--- src/rtl/pipe_pkg.sv ---
// Shared F/D pipeline definitions: opcode constants, the decoded bundle
// layout and the M-extension detector that decode and execute both use.
package pipe_pkg;

   localparam logic [6:0] OP_REG        = 7'b0110011;
   localparam logic [6:0] FUNCT7_MULDIV = 7'b0000001;

   typedef struct packed {
      logic [31:0] pc;
      logic [31:0] instr;
   } fd_bundle_t;

   // Takes only the opcode and funct7 fields so callers never carry unused bits.
   function automatic logic is_muldiv(input logic [6:0] opcode,
                                      input logic [6:0] funct7);
      return (opcode == OP_REG) && (funct7 == FUNCT7_MULDIV);
   endfunction

endpackage

--- src/rtl/ex_issue_buffer.sv ---
// Execute-stage input skid FIFO: registered ready toward DF_Stage, valid/ready
// issue of the oldest bundle, fixed M-extension occupancy hold, and flush.
module ex_issue_buffer
   import pipe_pkg::*;
#(
   parameter int DEPTH    = 2,
   parameter int MDIV_LAT = 4
) (
   input  logic        clk_i,
   input  logic        reset_i,
   input  logic        fd_valid_i,
   input  logic [31:0] fd_pc_i,
   input  logic [31:0] fd_instr_i,
   output logic        FD_pipeready_o,
   input  logic        ex_flush_i,
   input  logic        ex_ready_i,
   output logic        ex_valid_o,
   output logic [31:0] ex_pc_o,
   output logic [31:0] ex_instr_o
);

   localparam int PTR_W  = (DEPTH > 1) ? $clog2(DEPTH) : 1;
   localparam int CNT_W  = $clog2(DEPTH + 1);
   localparam int HOLD_W = (MDIV_LAT > 1) ? $clog2(MDIV_LAT) : 1;

   localparam logic [CNT_W-1:0]  CNT_FULL  = CNT_W'(DEPTH);
   localparam logic [CNT_W-1:0]  CNT_ONE   = CNT_W'(1);
   localparam logic [PTR_W-1:0]  PTR_LAST  = PTR_W'(DEPTH - 1);
   localparam logic [HOLD_W-1:0] HOLD_LOAD = HOLD_W'(MDIV_LAT - 1);

   localparam logic [1:0] ST_EMPTY   = 2'd0;
   localparam logic [1:0] ST_PARTIAL = 2'd1;
   localparam logic [1:0] ST_FULL    = 2'd2;

   if (DEPTH < 2) begin : g_depth_check
      $error("ex_issue_buffer: DEPTH must be at least 2");
   end
   if (MDIV_LAT < 1) begin : g_lat_check
      $error("ex_issue_buffer: MDIV_LAT must be at least 1");
   end

   fd_bundle_t        mem_q [DEPTH];
   logic [PTR_W-1:0]  wr_ptr_q, wr_ptr_d;
   logic [PTR_W-1:0]  rd_ptr_q, rd_ptr_d;
   logic [CNT_W-1:0]  count_q, count_d;
   logic [HOLD_W-1:0] hold_q, hold_d;
   logic              ready_q, ready_d;

   logic [1:0]        state_q, state_d;
   logic [PTR_W-1:0]  rd_ptr_inc;
   logic [PTR_W-1:0]  wr_ptr_inc;
   fd_bundle_t        head;
   fd_bundle_t        next_head;
   logic              accept;
   logic              pop;
   logic              valid_int;
   logic              in_is_m;
   logic              next_is_m;
   logic              load_hold;

   function automatic logic [PTR_W-1:0] ptr_inc(input logic [PTR_W-1:0] p);
      return (p == PTR_LAST) ? '0 : p + PTR_W'(1);
   endfunction

   function automatic logic [1:0] state_of(input logic [CNT_W-1:0] c);
      if (c == '0) begin
         return ST_EMPTY;
      end else if (c == CNT_FULL) begin
         return ST_FULL;
      end else begin
         return ST_PARTIAL;
      end
   endfunction

   always_comb begin
      state_q    = state_of(count_q);
      rd_ptr_inc = ptr_inc(rd_ptr_q);
      wr_ptr_inc = ptr_inc(wr_ptr_q);
      head       = mem_q[rd_ptr_q];
      next_head  = mem_q[rd_ptr_inc];
      valid_int  = (state_q != ST_EMPTY) && (hold_q == '0);
      accept     = fd_valid_i && ready_q;
      pop        = valid_int && ex_ready_i;
      in_is_m    = is_muldiv(fd_instr_i[6:0], fd_instr_i[31:25]);
      next_is_m  = is_muldiv(next_head.instr[6:0], next_head.instr[31:25]);
   end

   // An M-ext bundle reaching the head arms the hold: either it lands in an
   // empty FIFO, or the old head pops and it moves up (from storage or bypassing in).
   always_comb begin
      load_hold = 1'b0;
      if (accept && (state_q == ST_EMPTY) && in_is_m) begin
         load_hold = 1'b1;
      end else if (pop && (count_q > CNT_ONE) && next_is_m) begin
         load_hold = 1'b1;
      end else if (pop && (count_q == CNT_ONE) && accept && in_is_m) begin
         load_hold = 1'b1;
      end
   end

   always_comb begin
      count_d  = count_q;
      wr_ptr_d = wr_ptr_q;
      rd_ptr_d = rd_ptr_q;
      hold_d   = hold_q;
      if (ex_flush_i) begin
         count_d  = '0;
         wr_ptr_d = '0;
         rd_ptr_d = '0;
         hold_d   = '0;
      end else begin
         if (accept) begin
            wr_ptr_d = wr_ptr_inc;
         end
         if (pop) begin
            rd_ptr_d = rd_ptr_inc;
         end
         case ({accept, pop})
            2'b10:   count_d = count_q + CNT_ONE;
            2'b01:   count_d = count_q - CNT_ONE;
            default: count_d = count_q;
         endcase
         if (load_hold) begin
            hold_d = HOLD_LOAD;
         end else if (hold_q != '0) begin
            hold_d = hold_q - HOLD_W'(1);
         end
      end
      state_d = state_of(count_d);
      ready_d = (state_d != ST_FULL);
   end

   always_ff @(posedge clk_i or posedge reset_i) begin
      if (reset_i) begin
         count_q  <= '0;
         wr_ptr_q <= '0;
         rd_ptr_q <= '0;
         hold_q   <= '0;
         ready_q  <= 1'b0;
      end else begin
         count_q  <= count_d;
         wr_ptr_q <= wr_ptr_d;
         rd_ptr_q <= rd_ptr_d;
         hold_q   <= hold_d;
         ready_q  <= ready_d;
      end
   end

   // Payload storage needs no reset: every read of it is gated by count.
   always_ff @(posedge clk_i) begin
      if (accept && !ex_flush_i) begin
         mem_q[wr_ptr_q] <= '{pc: fd_pc_i, instr: fd_instr_i};
      end
   end

   assign FD_pipeready_o = ready_q;
   assign ex_valid_o     = valid_int;
   assign ex_pc_o        = (state_q != ST_EMPTY) ? head.pc    : 32'h0;
   assign ex_instr_o     = (state_q != ST_EMPTY) ? head.instr : 32'h0;

endmodule

--- config.mk ---
export PLATFORM = ihp-sg13g2
export DESIGN_NAME = ex_issue_buffer
export DESIGN_NICKNAME = d
export VERILOG_FILES = /design/src/rtl/pipe_pkg.sv /design/src/rtl/ex_issue_buffer.sv
export SDC_FILE = /design/constraint.sdc
export NUM_CORES = 1
export LEC_CHECK = 0
export BUFFER_PORTS_ARGS = -buffer_cell sg13g2_buf_1
export CAP_MARGIN = 20
export CORE_ASPECT_RATIO = 1.4
export CORE_MARGIN = 24
export CORE_UTILIZATION = 50
export CTS_BUF_LIST = sg13g2_buf_16
export DETAILED_ROUTE_END_ITERATION = 16
export MAX_ROUTING_LAYER = Metal4
export PLACE_DENSITY = 0.75
export SETUP_SLACK_MARGIN = 0.15
export SLEW_MARGIN = 10
export SYNTH_ARGS = -nofsm -noshare
export SYNTH_HDL_FRONTEND = slang
export SYNTH_SLANG_ARGS = --single-unit
export TNS_END_PERCENT = 30
--- constraint.sdc ---
create_clock -name clk_i -period 2.75 [get_ports clk_i]
set_input_delay 0 -clock clk_i [delete_from_list [all_inputs] [get_ports clk_i]]
set_output_delay 0 -clock clk_i [all_outputs]
set_load 0.01 [all_outputs]
--- ihp-sg13g2_excerpts/config.mk ---
# Some lines of ihp-sg13g2/config.mk
# A value set with ?= is a default, which the design's own settings replace.
export DONT_USE_CELLS += \
sg13g2_lgcp_1 \
sg13g2_sighold \
sg13g2_slgcp_1 \
sg13g2_dfrbp_2
export MIN_ROUTING_LAYER    ?= Metal2
export MAX_ROUTING_LAYER    ?= Metal5
--- ihp-sg13g2_excerpts/tech.lef ---
# Some lines of ihp-sg13g2/lef/sg13g2_tech.lef
LAYER Metal1
  TYPE ROUTING ;
  DIRECTION HORIZONTAL ;
  PITCH 0.42 ;
  WIDTH 0.16 ;
END Metal1
LAYER Metal2
  TYPE ROUTING ;
  DIRECTION VERTICAL ;
  PITCH 0.48 ;
  WIDTH 0.20 ;
END Metal2
LAYER Metal3
  TYPE ROUTING ;
  DIRECTION HORIZONTAL ;
  PITCH 0.42 ;
  WIDTH 0.20 ;
END Metal3
LAYER Metal4
  TYPE ROUTING ;
  DIRECTION VERTICAL ;
  PITCH 0.48 ;
  WIDTH 0.20 ;
END Metal4
LAYER Metal5
  TYPE ROUTING ;
  DIRECTION HORIZONTAL ;
  PITCH 0.42 ;
  WIDTH 0.20 ;
END Metal5
# Some lines of ihp-sg13g2/lef/sg13g2_stdcell.lef
SITE CoreSite
  CLASS CORE ;
  SIZE 0.48 BY 3.78 ;
END CoreSite
--- ihp-sg13g2_excerpts/setRC.tcl ---
# Some lines of ihp-sg13g2/setRC.tcl
# kohm/um and pF/um, for estimates until the routed wires are extracted.
set_layer_rc -layer Metal2 -resistance 2.53519E-03 -capacitance 1.69121E-04
set_layer_rc -layer Metal3 -resistance 1.54329E-03 -capacitance 1.82832E-04
set_layer_rc -layer Metal4 -resistance 6.31424E-04 -capacitance 1.66454E-04
set_layer_rc -layer Metal5 -resistance 6.84051E-04 -capacitance 8.57431E-05
set_wire_rc -signal -resistance 2.07259E-03 -capacitance 1.73072E-04
set_wire_rc -clock -resistance 2.48603E-03 -capacitance 1.44812E-04
--- ihp-sg13g2_excerpts/cells.lib ---
/* Parts of the Liberty data used for synthesis and timing (excerpt, values as in the source). It
   holds, for a selection of cell families, the type with the most instances after synthesis (run
   1). It also covers part of the worst setup path after synthesis (run 1). Some of that path's arcs
   have their delay table, with only the index points near the path's slews and loads. Of an arc's
   conditions, only those that set its delay on the path are kept. Everything else is left out. */
/* ihp-sg13g2/lib/sg13g2_stdcell_typ_1p20V_25C.lib */
library (sg13g2_stdcell_typ_1p20V_25C) {
  delay_model : table_lookup;
  capacitive_load_unit (1,pf);
  leakage_power_unit : "1pW";
  time_unit : "1ns";
  voltage_unit : "1V";
  nom_temperature : 25;
  nom_voltage : 1.2;
  operating_conditions (sg13g2_stdcell_typ_1p20V_25C) {
    process : 1;
    temperature : 25;
    voltage : 1.2;
  }
  lu_table_template (TIMING_DELAY_7x7ds1) {
    variable_1 : input_net_transition;
    variable_2 : total_output_net_capacitance;
  }
  cell (sg13g2_a21oi_1) {
    area : 9.072;
    cell_leakage_power : 114.477;
    pin (Y) {
      direction : "output";
      function : "!((A1*A2)+B1)";
    }
    pin (A1) {
      direction : "input";
      capacitance : 0.00301392;
    }
    pin (A2) {
      direction : "input";
      capacitance : 0.00304949;
    }
    pin (B1) {
      direction : "input";
      capacitance : 0.00287829;
    }
  }
  cell (sg13g2_buf_2) {
    area : 9.072;
    cell_leakage_power : 181.545;
    pin (X) {
      direction : "output";
      function : "A";
    }
    pin (A) {
      direction : "input";
      capacitance : 0.00261926;
    }
  }
  cell (sg13g2_dfrbpq_1) {
    area : 48.9888;
    cell_leakage_power : 510.516;
    pin (Q) {
      direction : "output";
      function : "IQ";
      timing () {
        related_pin : "CLK";
        timing_sense : non_unate;
        timing_type : rising_edge;
        cell_rise (TIMING_DELAY_7x7ds1) {
          index_1 ("0.0186, 0.0966, 0.174");
          index_2 ("0.001, 0.0234");
          values ( \
            "0.156312, 0.221556", \
            "0.193883, 0.259702", \
            "0.219552, 0.28525" \
          );
        }
      }
    }
    pin (CLK) {
      direction : "input";
      capacitance : 0.00276968;
    }
    pin (D) {
      direction : "input";
      capacitance : 0.00141962;
    }
    pin (RESET_B) {
      direction : "input";
      capacitance : 0.00508666;
    }
    ff (IQ,IQN) {
      clear : "RESET_B'";
      clocked_on : "CLK";
      next_state : "D";
    }
  }
  cell (sg13g2_mux2_1) {
    area : 18.144;
    cell_leakage_power : 246.339;
    pin (X) {
      direction : "output";
      function : "(!S*A0)+(S*A1)";
      timing () {
        related_pin : "S";
        timing_sense : negative_unate;
        timing_type : combinational;
        when : "(A0 * !A1)";
        cell_fall (TIMING_DELAY_7x7ds1) {
          index_1 ("0.0186, 0.0966");
          index_2 ("0.001, 0.0234");
          values ( \
            "0.138607, 0.204684", \
            "0.171992, 0.237997" \
          );
        }
      }
    }
    pin (A0) {
      direction : "input";
      capacitance : 0.00278055;
    }
    pin (A1) {
      direction : "input";
      capacitance : 0.00288461;
    }
    pin (S) {
      direction : "input";
      capacitance : 0.00505031;
    }
  }
  cell (sg13g2_nand2_2) {
    area : 10.8864;
    pin (Y) {
      direction : "output";
      function : "!(A*B)";
      timing () {
        related_pin : "B";
        timing_sense : negative_unate;
        timing_type : combinational;
        cell_fall (TIMING_DELAY_7x7ds1) {
          index_1 ("0.0186, 0.0966");
          index_2 ("0.001, 0.0468");
          values ( \
            "0.0335398, 0.133185", \
            "0.0573555, 0.170153" \
          );
        }
      }
    }
    pin (A) {
      direction : "input";
      capacitance : 0.00559162;
    }
    pin (B) {
      direction : "input";
      capacitance : 0.00571313;
    }
  }
  cell (sg13g2_nand2b_1) {
    area : 9.072;
    cell_leakage_power : 128.618;
    pin (Y) {
      direction : "output";
      function : "!(!A_N*B)";
    }
    pin (A_N) {
      direction : "input";
      capacitance : 0.00224218;
    }
    pin (B) {
      direction : "input";
      capacitance : 0.00302537;
    }
  }
  cell (sg13g2_nor3_2) {
    area : 16.3296;
    pin (Y) {
      direction : "output";
      function : "!(A+B+C)";
      timing () {
        related_pin : "C";
        timing_sense : negative_unate;
        timing_type : combinational;
        cell_rise (TIMING_DELAY_7x7ds1) {
          index_1 ("0.0186, 0.0966, 0.174");
          index_2 ("0.001, 0.0468, 0.078");
          values ( \
            "0.0462979, 0.253526, 0.390759", \
            "0.0695274, 0.282839, 0.420789", \
            "0.0837911, 0.313448, 0.451341" \
          );
        }
      }
    }
    pin (A) {
      direction : "input";
      capacitance : 0.00575969;
    }
    pin (B) {
      direction : "input";
      capacitance : 0.0057518;
    }
    pin (C) {
      direction : "input";
      capacitance : 0.00557185;
    }
  }
}
# Yosys cells after proc, flatten, opt, wreduce, memory -nomap -nowiden
# Memories as Yosys holds them, arrays and structs flattened.
# Cells that the tools add are included.
# word_totals
wordCells	67
mem_count	1
ram_bits	128
ff_bits	7
inputBits	69
# memory_table
name	depth	width	read_ports	rd_ports_with_merged_regs	wr	line_no	rtl
mem_q	2	64	2	0	1	ex_issue_buffer.sv:42	fd_bundle_t mem_q [DEPTH];
# classes
n_reduce_logical	23
muxes	22
addsub	5
magnitude_cmp	1
n_eq_ne	10
# op_table
operator	count
32-bit two-way mux	2
2-bit two-way mux	8
7-bit by 1-bit == test with 1-bit output, second input constant	2
7-bit by 6-bit == test with 1-bit output, second input constant	2
1-bit logical AND	13
1-bit two-way mux	11
2-bit zero test	4
2-bit nonzero test	4
2-bit == test, second input constant	3
2-bit by 1-bit == test with 1-bit output, second input constant	2
2-bit one-hot mux with 2 select lines	1
2-bit by 1-bit subtractor with 2-bit output, second input constant	2
3-bit nonzero test	1
1-bit adder, second input constant	2
2-bit by 1-bit adder with 2-bit output, second input constant	1
2-bit by 1-bit > comparator with 1-bit output, second input constant	1
2-bit inequality test, second input constant	1
1-bit zero test	1

# Depth between registers and ports, before layout
# Gate-level depths: netlist (run 1).
# logic_depth
ltp_word	14
depth_mapped	6

# Worst setup path after synthesis (run 1)
# Ideal clock, no wire load.
# synth_timing
path_kind	flip-flop to flip-flop
from	register ready_q, in the netlist FD_pipeready_o
to	memory mem_q[1][26] (netlist bit)
synth_period_minus_slack_ns	0.925
path_stages_with_launch	6
setup_slack_ns	1.825
arrival_ns	0.804
t_required_ns	2.628
path_buffers	2
setup_time_ns	0.122
cell_sequence	dfrbpq_1 > nand2_2 > nor3_2 > buf_8 > buf_8 > mux2_1
# synth_via
elab_chain_cells	4
# synth_lines
item	line_no	rtl
start: declaration	ex_issue_buffer.sv:47	logic ready_q, ready_d;
start signal: assignment	ex_issue_buffer.sv:145	ready_q <= ready_d;
1-bit logical AND	ex_issue_buffer.sv:82	accept = fd_valid_i && ready_q;
1-bit logical AND	ex_issue_buffer.sv:151	if (accept && !ex_flush_i) begin
1-bit two-way mux	ex_issue_buffer.sv:151	
1-bit two-way mux (implied by the code)	ex_issue_buffer.sv:152	mem_q[wr_ptr_q] <= '{pc: fd_pc_i, instr: fd_instr_i};
end: declaration	ex_issue_buffer.sv:42	
# No other way between the ends.

# Worst setup path in the final report (run 1)
# layout_timing
from	register count_q[1]
to	output port ex_instr_o[11]
# layout_via
elab_chain_cells	5
word_cells_on_any_way	6
classes_between	1 x eq/ne; 3 x mux; 2 x reduce/logical
# layout_lines
item	line_no	rtl
start: declaration	ex_issue_buffer.sv:45	logic [CNT_W-1:0] count_q, count_d;
start signal: assignment	ex_issue_buffer.sv:141	count_q <= count_d;
2-bit == test	ex_issue_buffer.sv:68	end else if (c == CNT_FULL) begin
2-bit two-way mux	ex_issue_buffer.sv:68	
2-bit two-way mux *	ex_issue_buffer.sv:66	if (c == '0) begin
2-bit nonzero test *	ex_issue_buffer.sv:159	assign ex_instr_o = (state_q != ST_EMPTY) ? head.instr : 32'h0;
32-bit two-way mux *	ex_issue_buffer.sv:159	
end: declaration	ex_issue_buffer.sv:19	output logic [31:0] ex_instr_o
# Every way passes the cells marked *; elsewhere a longest branch is shown, timed or not.

# Cells and area after synthesis (run 1), for the excerpt's cell types
# synth_cells_by_type
cell_type	count	area_um2
dfrbpq_1	135	6613.5
mux2_1	128	2322.4
a21oi_1	70	635.0
nand2b_1	69	626.0
buf_2	14	127.0
nor3_2	2	32.7
nand2_2	1	10.9
types not in the excerpt (22)	140	1353.5
total	559	11721.0

# Worst setup path after synthesis (run 1), arc by arc
# Ideal clock, no wire load.
# synth_launch
path_kind	flip-flop to flip-flop
launch_clock_arrival_ns	0.0000
# synth_path_arcs
cell_type	pins	edges	input_transition_ns	load_cap_pF	cell_delay_ns	out_arrival_ns
dfrbpq_1	CLK to Q	rise to rise	0.0000	0.0160	0.1908	0.1908
nand2_2	B to Y	rise to fall	0.0745	0.0320	0.1245	0.3153
nor3_2	C to Y	fall to rise	0.1075	0.0114	0.1204	0.4357
buf_8	A to X	rise to rise	0.1182	0.0690	0.1278	0.5635
buf_8	A to X	rise to rise	0.0508	0.0510	0.0912	0.6546
mux2_1	S to X	rise to fall	0.0398	0.0014	0.1489	0.8036
# synth_path_end
arrival_ns	0.8036
t_required_ns	2.6283
setup_slack_ns	1.8247

==> metrics.txt, run 1 <==
Final Max Slew Viols=0; grt ovf=0; Clk Latency, worst-skew pair=290 ps; Post-CTS Resized=0; Worst Hold Class=in2reg; setup violators final=0; maximum VDD drop=roughly 0.0045 V; top post-synthesis cells by count=dfrbpq_1, mux2_1, a21oi_1; Metal3 WL=between 9000 and 10,000 um; post-place setup slack=approximately 1200 ps; maximum clock insertion buffer count=3; RSZ-0062 raised after global routing=no; Metal2 wire length=between 15,000 and 20,000 um; outcome=complete, but fails checks; total I/O pin count=between 100 and 150; crit-path max FO=8; Max-slew headroom=a little under nine tenths; Final min period=~1700 ps; Die Span Y=approximately 230 um; Synth top area share=56.4%; top-count cell post-synth=dfrbpq_1; Buffers on Ports=~130; WL Metal4=479 um; core area=22,900 um^2; Final WS setup=around 1000 ps; initial cell density of the core=between 50 and 60%; register area share after synthesis=approximately 56%; hold path start=fd_valid_i; post-route ant nets=0; count of cell types in the netlist=29; post-DP HPWL=around 19,000 um; DRT iter0 DRCs=~280; post-DR vias/cell=roughly 5.4; CP arrival=1720 ps; Remaining DRCs=0; clk sinks=135; worst hold path endpoint=wr_ptr_q; antenna cells=0; total negative setup slack=0 ps; first-pass GRT wire length=roughly 40,000 um; H-Tree Depth=5; Tcrit/Tclk final=62.5%; vias in the first global route=around 5,500; crit end category=output port; Max Freq=582 MHz; CTS clk-pin slew, worst paths=roughly 20 ps; number of synthesized register bits=about 140; Fin Clk Skew=approximately 6.5 ps; Final nets=just over 1,000; r2r endpoint=mem_q[0][18]; initial antenna violation count=0; max-fanout violation count=1; worst path required time=roughly 2800 ps; startpoint types=register; maxcap violations=0; Main synth FF type=dfrbpq_1; Post-Syn Area per Cell=~21 um^2; Worst Reg-to-Reg Cells=6; Hold Path Depth=4; CTS tree=done; failing checks=max-fanout violations; largest net degree at the start of global routing=17; Crit Path Class=reg2out; detailed-route wire length per cell=~27 um; post-synth top area cell=dfrbpq_1; synthesized area=roughly 12,000 um^2; Hold Violations, Final=0; Ys Warns=1; top post-synthesis cells by area=dfrbpq_1, mux2_1, a21oi_1; share of post-route cells with drive strength above 1=6.08%; Pwr Density=465 nW/um^2; P_leak=~540 nW; Die W=around 180 um; worst reg2reg startpoint=FD_pipeready_o; gpl congestion=just over 0.7; worst reg2reg setup slack=approximately 1100 ps; Area Overhead vs Synth=43.2%; CTS buffer count=between 40 and 50; post-layout util=73.2%; Synth Instances=about 560; well tap count=0; via count=between 5,000 and 6,000; die footprint=a little over 40,000 um^2; row count=47; drt first pass iters=4; routed wire length=around 26,000 um; Slew @ Worst Pin=~360 ps; clk root buf=buf_16; All-Layer GR Usage=12.2%
## stage by stage
stage               hold WS [ps]  area, um^2  power [mW]  instances
finish                      18.4       16800        7.81        954
global route                22.3       16800        8.06        954
CTS                         1.65       16800        7.83        954
detailed placement           205       13500        4.29        834
global placement             203       13500        4.24        834
floorplan                   95.6       12600        4.04        686
## repair_timing
action | CTS | global route
setup buffers | 0 | 0
hold endpoints to repair | 128 | 0
hold buffers | 64 | 0
## report_power, final
part	total, mW	internal [mW]	switching (mW)
Combinational	0.811	0.465	0.345
Clock	3.46	2.58	0.874
Sequential	3.54	3.33	0.209
## final cells by class
cell class                      count  area [um^2]
Inverter                            6         32.7
Sequential cell                   135         6610
Clock buffer                       49         2220
Clock inverter                      7         38.1
Timing Repair Buffer              251         2410
Multi-Input combinational cell    378         4540
Fill cell                         926         6160
Tie cell                          128          929
## logic make-up (layout without fill, tap and decap cells)
kind of cell | count (synthesis) | after routing | share of synthesized area [%]
AND/OR/NAND/NOR | 171 | 171 | 12.6
flip-flops | 135 | 135 | 56.4
multiplexers | 128 | 128 | 19.8
AO/OA/AOI/OAI | 76 | 76 | 5.99
buffers and inverters | 45 | 313 | 4.78
XOR/XNOR | 3 | 3 | 0.372
other | 1 | 128 | 0.0619
## registers in the layout, indices dropped and copies added, names as in the netlist
register,count
FD_pipeready_o,1
rd_ptr_q,1
hold_q,2
mem_q,128
wr_ptr_q,1
count_q,2
## how the worst max path moves through the flow
| stage | from | endpoint | cells after the start |
|---|---|---|---|
| floorplan | FD_pipeready_o | mem_q[1][26] | 5 |
| global placement | FD_pipeready_o | mem_q[0][10] | 6 |
| detailed placement | FD_pipeready_o | mem_q[0][12] | 6 |
| CTS | rd_ptr_q | ex_instr_o[19] | 8 |
| global route | count_q[1] | ex_instr_o[11] | 7 |
| finish | count_q[1] | ex_instr_o[11] | 7 |
## critical path, cell delays in order, from the launching register on
cell      delay [ps]
dfrbpq_1         240
nor2_1           230
buf_1            200
buf_1            200
buf_1            180
buf_1            190
a21oi_1           80
buf_1            110
## layer usage
layer   part of all wire, %  global-route usage, %  up-vias
Metal1                    -                      -     2683
Metal2                   60                   24.6     2338
Metal3                   39                   11.9       84
Metal4                  1.9                  0.279        0
Metal5                    0                      -        -
## layout by cell type, fill, tap and decap left out, drive strengths merged
| master | instances |
|---|---|
| a21o | 2 |
| a21oi | 71 |
| tiehi | 128 |
| xnor2 | 2 |
| dfrbpq | 135 |
| nand2 | 68 |
| nand3 | 6 |
| o21ai | 3 |
| nand4 | 1 |
| or2 | 1 |
| inv | 13 |
| and2 | 2 |
| nor3 | 4 |
| xor2 | 1 |
| nand2b | 69 |
| buf | 236 |
| nand3b | 2 |
| nor2 | 6 |
| nor4 | 7 |
| nor2b | 5 |
| dlygate4sd3 | 64 |
| mux2 | 128 |
No activity file was read; power rests on OpenSTA's default activity.
==> run 2, diff against run 1 <==
Settings changed: ABC_AREA from default to 1, PLACE_DENSITY 0.75 to 0.78.
Clock period 2.75 ns to 1.5 ns, I/O delays scaled along.
==> run 2 against run 1 <==
  * The flow still finishes with violations (max-fanout violations)
  * Utilization is 1.7 points higher
  * Synthesized area about the same
  * Clock power rose by 83%
  * Total power is 100% higher
  * Critical path depth fell by 2
  * Register-to-register slack lost 850 ps
  * Combinational power grew to 3.1 times the previous value
  * Non-clock buffer count is 29 higher
  * Synthesized cell count rose by 18%
  * Sequential power grew 97%
  * Cell area increased by 2.3%
==> metrics.txt, run 2 <==
outcome=complete, but fails checks; failing checks=max-fanout violations; post-DP HPWL=19,400 um (+4.6%); switching portion of total power=21.2% (+2.9 points); Largest regs=mem_q (128), count_q (2), hold_q (2); Worst Hold Class=in2async; Post-Syn Area per Cell=17.7 um^2 (-16%); share of post-route cells with drive strength above 1=8.55% (+2.5 points); count of cell types in the netlist=21 (-28%); Area Overhead vs Synth=46.5%; Slew @ Worst Pin=286 ps (-75.5 ps); die footprint=40,700 um^2 (about the same); Pwr Density=919 nW/um^2 (+98%); Final Max Slew Viols=0 (unchanged); worst reg2reg setup slack=290 ps (-850 ps); Final nets=1,140 (+12%); worst reg2reg startpoint=FD_pipeready_o; Reg power frac=44.3% (-1.1 points); Overall Power=15.8 mW (+100%); initial cell density of the core=51.1% (about the same); Ys Warns=1 (unchanged); clk root buf=buf_16; Internal=12.4 mW (+95%); DRT iter0 DRCs=334 (+21%); CTS tree=done; total I/O pin count=135 (unchanged); Crit Path Class=reg2out; synthesized area=11,700 um^2 (about the same); commonest cells after routing, fill and taps aside=buf_1, dfrbpq_1, tiehi; initial antenna violation count=0 (unchanged); maximum clock insertion buffer count=3 (unchanged); CP arrival=1260 ps (-460 ps); Fin Clk Skew=4.56 ps (-1.91 ps); grt ovf=0 (unchanged); Biggest register=mem_q; clk sinks=135 (unchanged); Final min period=roughly 1300 ps; Hold Violations, Final=0 (unchanged); via count=5,878 (+15%); first-pass GRT wire length=42,700 um (+6.3%); number of synthesized register bits=135 (unchanged); Worst Reg-to-Reg Cells=6 (unchanged); most common cell after layout, fill and taps aside=buf_1; Main synth FF type=dfrbpq_1; Synth top area share=56.4% (about the same); Max-slew headroom=88.6% (+3.0 points); drt first pass iters=5 (+1); maximum VDD drop=0.0334 V (+640%); top-count cell post-synth=dfrbpq_1; Die Span Y=229 um (about the same); setup violators final=0 (unchanged); crit end category=output port; H-Tree Depth=5 (unchanged); worst path required time=1500 ps (-1250 ps); Tcrit/Tclk final=about 84%; P_leak=518 nW (-4.9%); antenna cells=0 (unchanged); Remaining DRCs=0 (unchanged); register area share after synthesis=56.4% (about the same); max-fanout violation count=1 (unchanged); Clk pwr share=40.0% (-4.3 points); post-synth top area cell=dfrbpq_1; top post-synthesis cells by area=dfrbpq_1, mux2_1, a221oi_1; gpl congestion=0.682 (-3.9%); Buffers on Ports=134 (unchanged); largest net degree at the start of global routing=17 (unchanged); Worst Setup SP=count_q[0]; Max Freq=793 MHz; max reg flops=128 (unchanged); vias in the first global route=6,101 (+11%); routed wire length=27,500 um (+6.7%); CTS clk-pin slew, worst paths=20 ps (about the same); post-route ant nets=0 (unchanged); NetSw=3.35 mW (+130%); post-DR vias/cell=5.46 (+2.1%); total negative setup slack=0 ps (unchanged); Synth Instances=662 (+18%); CTS buffer count=49 (unchanged); crit-path max FO=8 (unchanged); well tap count=0 (unchanged); RSZ-0062 raised after global routing=yes; row count=47 (unchanged); Comb pwr share=15.7% (+5.3 points); Die W=177 um (about the same); Clk Latency, worst-skew pair=280 ps (about the same); core area=22,900 um^2 (unchanged); top post-synthesis cells by count=dfrbpq_1, nand2_1, nor2_1; detailed-route wire length per cell=25.5 um (-5.4%); startpoint types=register; maxcap violations=0 (unchanged); All-Layer GR Usage=12.9% (+0.67 points); r2r endpoint=mem_q[0][35]
[run 2: cell types whose count changed after synthesis, moves of 59 or more]
cell,delta
o21ai_1,+68
a21oi_1,-59
a221oi_1,+60
nor2_1,+78
mux2_1,-69
nand2b_1,-68
inv_1,+72
[run 2: metal layers]
layer / GRT usage, % / wire, um
Metal2: 25.4 / 15600
Metal3: 13.0 / 11000
Metal4: 0.101 / 899
Metal5: - / 0
[run 2: metrics by stage]
stage / cell area [um^2] / util [%] / std cells / hold slack, ps / worst slack, ps
final: 17200 / 74.9 / 1076 / 69.3 / 238
after global routing: 17200 / 74.9 / 1076 / 84.2 / 137
after CTS: 17100 / 74.6 / 1076 / 50.9 / 160
after detailed placement: 13800 / 60.0 / 953 / 177 / 336
after global placement: 13800 / 60.0 / 953 / 171 / 388
after floorplan: 12600 / - / 789 / 52.7 / 589
[run 2: kinds of logic (layout without fill, tap and decap cells)]
group / after synthesis / in the layout / synth area share [%]
simple gates: 193 / 193 / 12.4
compound gates: 142 / 142 / 13.8
flops: 135 / 135 / 56.4
buf+inv: 132 / 419 / 8.17
mux: 59 / 59 / 9.13
other cells: 1 / 128 / 0.0619
[run 2: worst max-delay path by stage]
stage                     slack, ps  cells after the start             end
after global placement          390                     10       hold_q[0]
after CTS                       160                      6     ex_pc_o[10]
after detailed placement        340                      6    mem_q[0][46]
final                           240                      5     ex_pc_o[10]
after global routing            140                      5     ex_pc_o[10]
after floorplan                 590                      9  FD_pipeready_o
[run 2: timing repair]
| item | CTS | global route |
|---|---|---|
| hold buffers | 67 | 0 |
| setup buffers | 0 | 0 |
| resized for setup | 2 | 15 |
| hold endpoints to repair | 133 | 0 |
| setup endpoints to repair | 12 | 31 |
| pin swaps | 0 | 1 |
[run 2: layout make-up]
| type | count | area, um^2 |
|---|---|---|
| Sequential cell | 135 | 6620 |
| Fill cell | 922 | 5770 |
| Multi-Input combinational cell | 394 | 4140 |
| Timing Repair Buffer | 280 | 2750 |
| Clock buffer | 49 | 2220 |
| Tie cell | 128 | 929 |
| Inverter | 83 | 470 |
| Clock inverter | 7 | 38.1 |
[run 2: critical path, cell delays in order (launching register included)]
cell and delay, ps:
dfrbpq_1 240, inv_4 70, buf_1 170, buf_2 170, a221oi_1 200, buf_2 140
[run 2: power by group through the flow]
stage	clock network [mW]	registers [mW]	logic, mW
after floorplan	0	6.86	1.55
after global placement	0	6.97	2.22
after detailed placement	0	7.00	2.28
after CTS	6.35	6.98	2.43
after global routing	6.53	7.08	2.79
final	6.32	6.99	2.48
==> run 3, diff against run 2 <==
Settings changed: PLACE_DENSITY 0.78 to 0.75.
Clock period 1.5 ns to 1.3 ns, I/O delays scaled along.
==> run 3 against run 2 <==
  * Cell count rose by 0.93%
  * Via count rose by 0.43%
  * Register-to-register slack got worse by 110 ps
  * Wire length fell by 1.4%
  * Sequential share of layout area fell by 1.2 points
  * Largest power group unchanged
  * Count of clock-buffer cells in the layout did not move
  * Die area did not move
  * First-iteration DRC count rose by 10%
  * Utilization rose by 2.5 points
  * Worst hold slack got worse by 10 ps
  * The run still ends with max-fanout violations unresolved
  * Critical endpoint is now mem_q[0][47]
  * Cell area rose by 3.3%
  * Total power rose by 17%
==> metrics.txt, run 3 (synthesis results as in run 2) <==
outcome=complete, but fails checks; failing checks=max-fanout violations; multi-input logic area=4150 um^2 (+0.18%); Fin Clk Skew=4.09 ps (-0.477 ps); NetSw=3.89 mW (+16%); Crit Path Class=reg2reg; detailed-route wire length per cell=24.9 um (-2.4%); switching portion of total power=21.1% (-0.16 points); All-Layer GR Usage=12.2% (-0.63 points); Reg power frac=43.6% (-0.7 points); CTS clk-pin slew, worst paths=20 ps (about the same); Biggest register=mem_q; Slew @ Worst Pin=246 ps (-39.3 ps); largest net degree at the start of global routing=17 (unchanged); routed wire length=27,100 um (-1.4%); post-route ant nets=0 (unchanged); Metal3 WL=10,900 um (-0.78%); clk root buf=buf_16; Worst Hold Class=in2async; drt first pass iters=5 (unchanged); commonest cells after routing, fill and taps aside=buf_1, dfrbpq_1, tiehi; well tap count=0 (unchanged); maximum VDD drop=0.0153 V (-54%); worst reg2reg setup slack=180 ps (-110 ps); Pwr Density=1040 nW/um^2 (+13%); Area Overhead vs Synth=51.4%; startpoint types=register; worst reg2reg startpoint=FD_pipeready_o; initial antenna violation count=0 (unchanged); Final min period=between 1000 and 1500 ps; initial cell density of the core=51.1% (unchanged); WL Metal4=1030 um (+15%); Clk pwr share=39.5% (-0.5 points); antenna cells=0 (unchanged); Overall Power=18.5 mW (+17%); post-layout util=77.3% (+2.5 points); Register Area=6620 um^2 (about the same); H-Tree Depth=5 (unchanged); Die Span Y=229 um (unchanged); P_leak=501 nW (-3.1%); max reg flops=128 (unchanged); Clk Latency, worst-skew pair=280 ps (about the same); gpl congestion=0.675 (-0.97%); via count=5,903 (+0.43%); max-fanout violation count=1 (unchanged); total I/O pin count=135 (unchanged); CTS tree=done; row count=47 (unchanged); first-pass GRT wire length=41,200 um (-3.6%); Final nets=1,150 (+0.88%); crit-path max FO=8 (unchanged); core area=22,900 um^2 (unchanged); most common cell after layout, fill and taps aside=buf_1; crit end category=register; DRT iter0 DRCs=369 (+10%); r2r endpoint=mem_q[0][47]; post-DP HPWL=18,800 um (-3.1%); die footprint=40,700 um^2 (unchanged); Internal=14.6 mW (+17%); Buffers on Ports=134 (unchanged); Tcrit/Tclk final=approximately 86%; maximum clock insertion buffer count=3 (unchanged); CTS buffer count=49 (unchanged); maxcap violations=0 (unchanged); Hold Violations, Final=0 (unchanged); Metal2 wire length=15,100 um (-2.8%); Max-slew headroom=90.2% (+1.6 points); worst path required time=1460 ps (-40 ps); final-layout fill cell count=893 (-3.1%); total negative setup slack=0 ps (unchanged); setup violators final=0 (unchanged); share of post-route cells with drive strength above 1=14.1% (+5.5 points); RSZ-0062 raised after global routing=yes; Die W=177 um (unchanged); Largest regs=mem_q (128), count_q (2), hold_q (2); Final Max Slew Viols=0 (unchanged); Comb pwr share=16.9% (+1.2 points); Remaining DRCs=0 (unchanged); grt ovf=0 (unchanged); Worst Reg-to-Reg Cells=6 (unchanged); clk sinks=135 (unchanged); vias in the first global route=6,110 (+0.15%); post-DR vias/cell=5.44 (-0.50%); Max Freq=about 900 MHz; CP arrival=1280 ps (+20 ps)
run 3: changes by cell type in the layout (fill, tap and decap cells not counted):
| cell | before | now |
|---|---|---|
| buf_8 | 2 | 13 |
| inv_4 | 2 | 3 |
| nor3_2 | 0 | 1 |
| buf_1 | 185 | 138 |
| inv_1 | 84 | 83 |
| dfrbpq_1 | 134 | 132 |
| dfrbpq_2 | 1 | 3 |
| nor3_1 | 2 | 1 |
| buf_16 | 49 | 54 |
| buf_2 | 20 | 54 |
| buf_4 | 6 | 13 |
run 3: worst max-delay path, stage by stage (launching register included):
cell	delay, ps
dfrbpq_1	190
nand2_2	100
inv_2	60
nand3_1	120
buf_4	140
buf_1	200
mux2_1	190
run 3: routing by layer:
| layer | share of wire (%) | GRT usage (%) |
|---|---|---|
| Metal5 | 0 | - |
| Metal2 | 56 | 23.2 |
| Metal3 | 40 | 13.0 |
| Metal4 | 3.8 | 0.279 |
run 3: timing repair:
action                                  CTS  global route
setup buffers                             4             5
hold buffers                             67             0
endpoints found under the hold margin   132             0
gates cloned                              0             0
endpoints found under the setup margin   65           136
pin swaps                                 1            15
gates resized for setup                  44            55
run 3: power groups by stage:
stage                     Combinational [mW]  Sequential [mW]  Clock, mW
after floorplan                         1.79             7.92          0
after global placement                  2.60             8.01          0
after detailed placement                2.65             8.06          0
after CTS                               2.91             8.04       7.33
after global routing                    3.45             8.16       7.54
final                                   3.11             8.05       7.30
run 3: per-stage QoR:
stage	setup WS, ps	instance area [um^2]	hold slack [ps]	std cells
2_1_floorplan	389	12600	52.7	789
3_3_place_gp	213	13800	172	954
3_5_place_dp	154	13800	176	954
4_1_cts	145	17400	39.9	1081
5_1_grt	105	17700	63.0	1086
6_report	177	17700	59.2	1086
run 3: how the worst max path moves through the flow:
| stage | cells past startpoint | end | startpoint | slack (ps) |
|---|---|---|---|---|
| CTS | 6 | ex_instr_o[31] | rd_ptr_q | 140 |
| global route | 6 | mem_q[0][19] | FD_pipeready_o | 110 |
| floorplan | 9 | FD_pipeready_o | count_q[0] | 390 |
| global placement | 6 | mem_q[0][48] | FD_pipeready_o | 210 |
| finish | 6 | mem_q[0][47] | FD_pipeready_o | 180 |
| detailed placement | 7 | mem_q[1][60] | FD_pipeready_o | 150 |
run 3: layout make-up:
| cell class | instances | share of cell area (%) |
|---|---|---|
| clock buffer | 49 | 12.5 |
| clock inverter | 7 | 0.215 |
| inverter | 83 | 2.68 |
| multi-input combinational | 394 | 23.4 |
| sequential | 135 | 37.3 |
| tie | 128 | 5.24 |
| timing repair buffer | 290 | 18.6 |
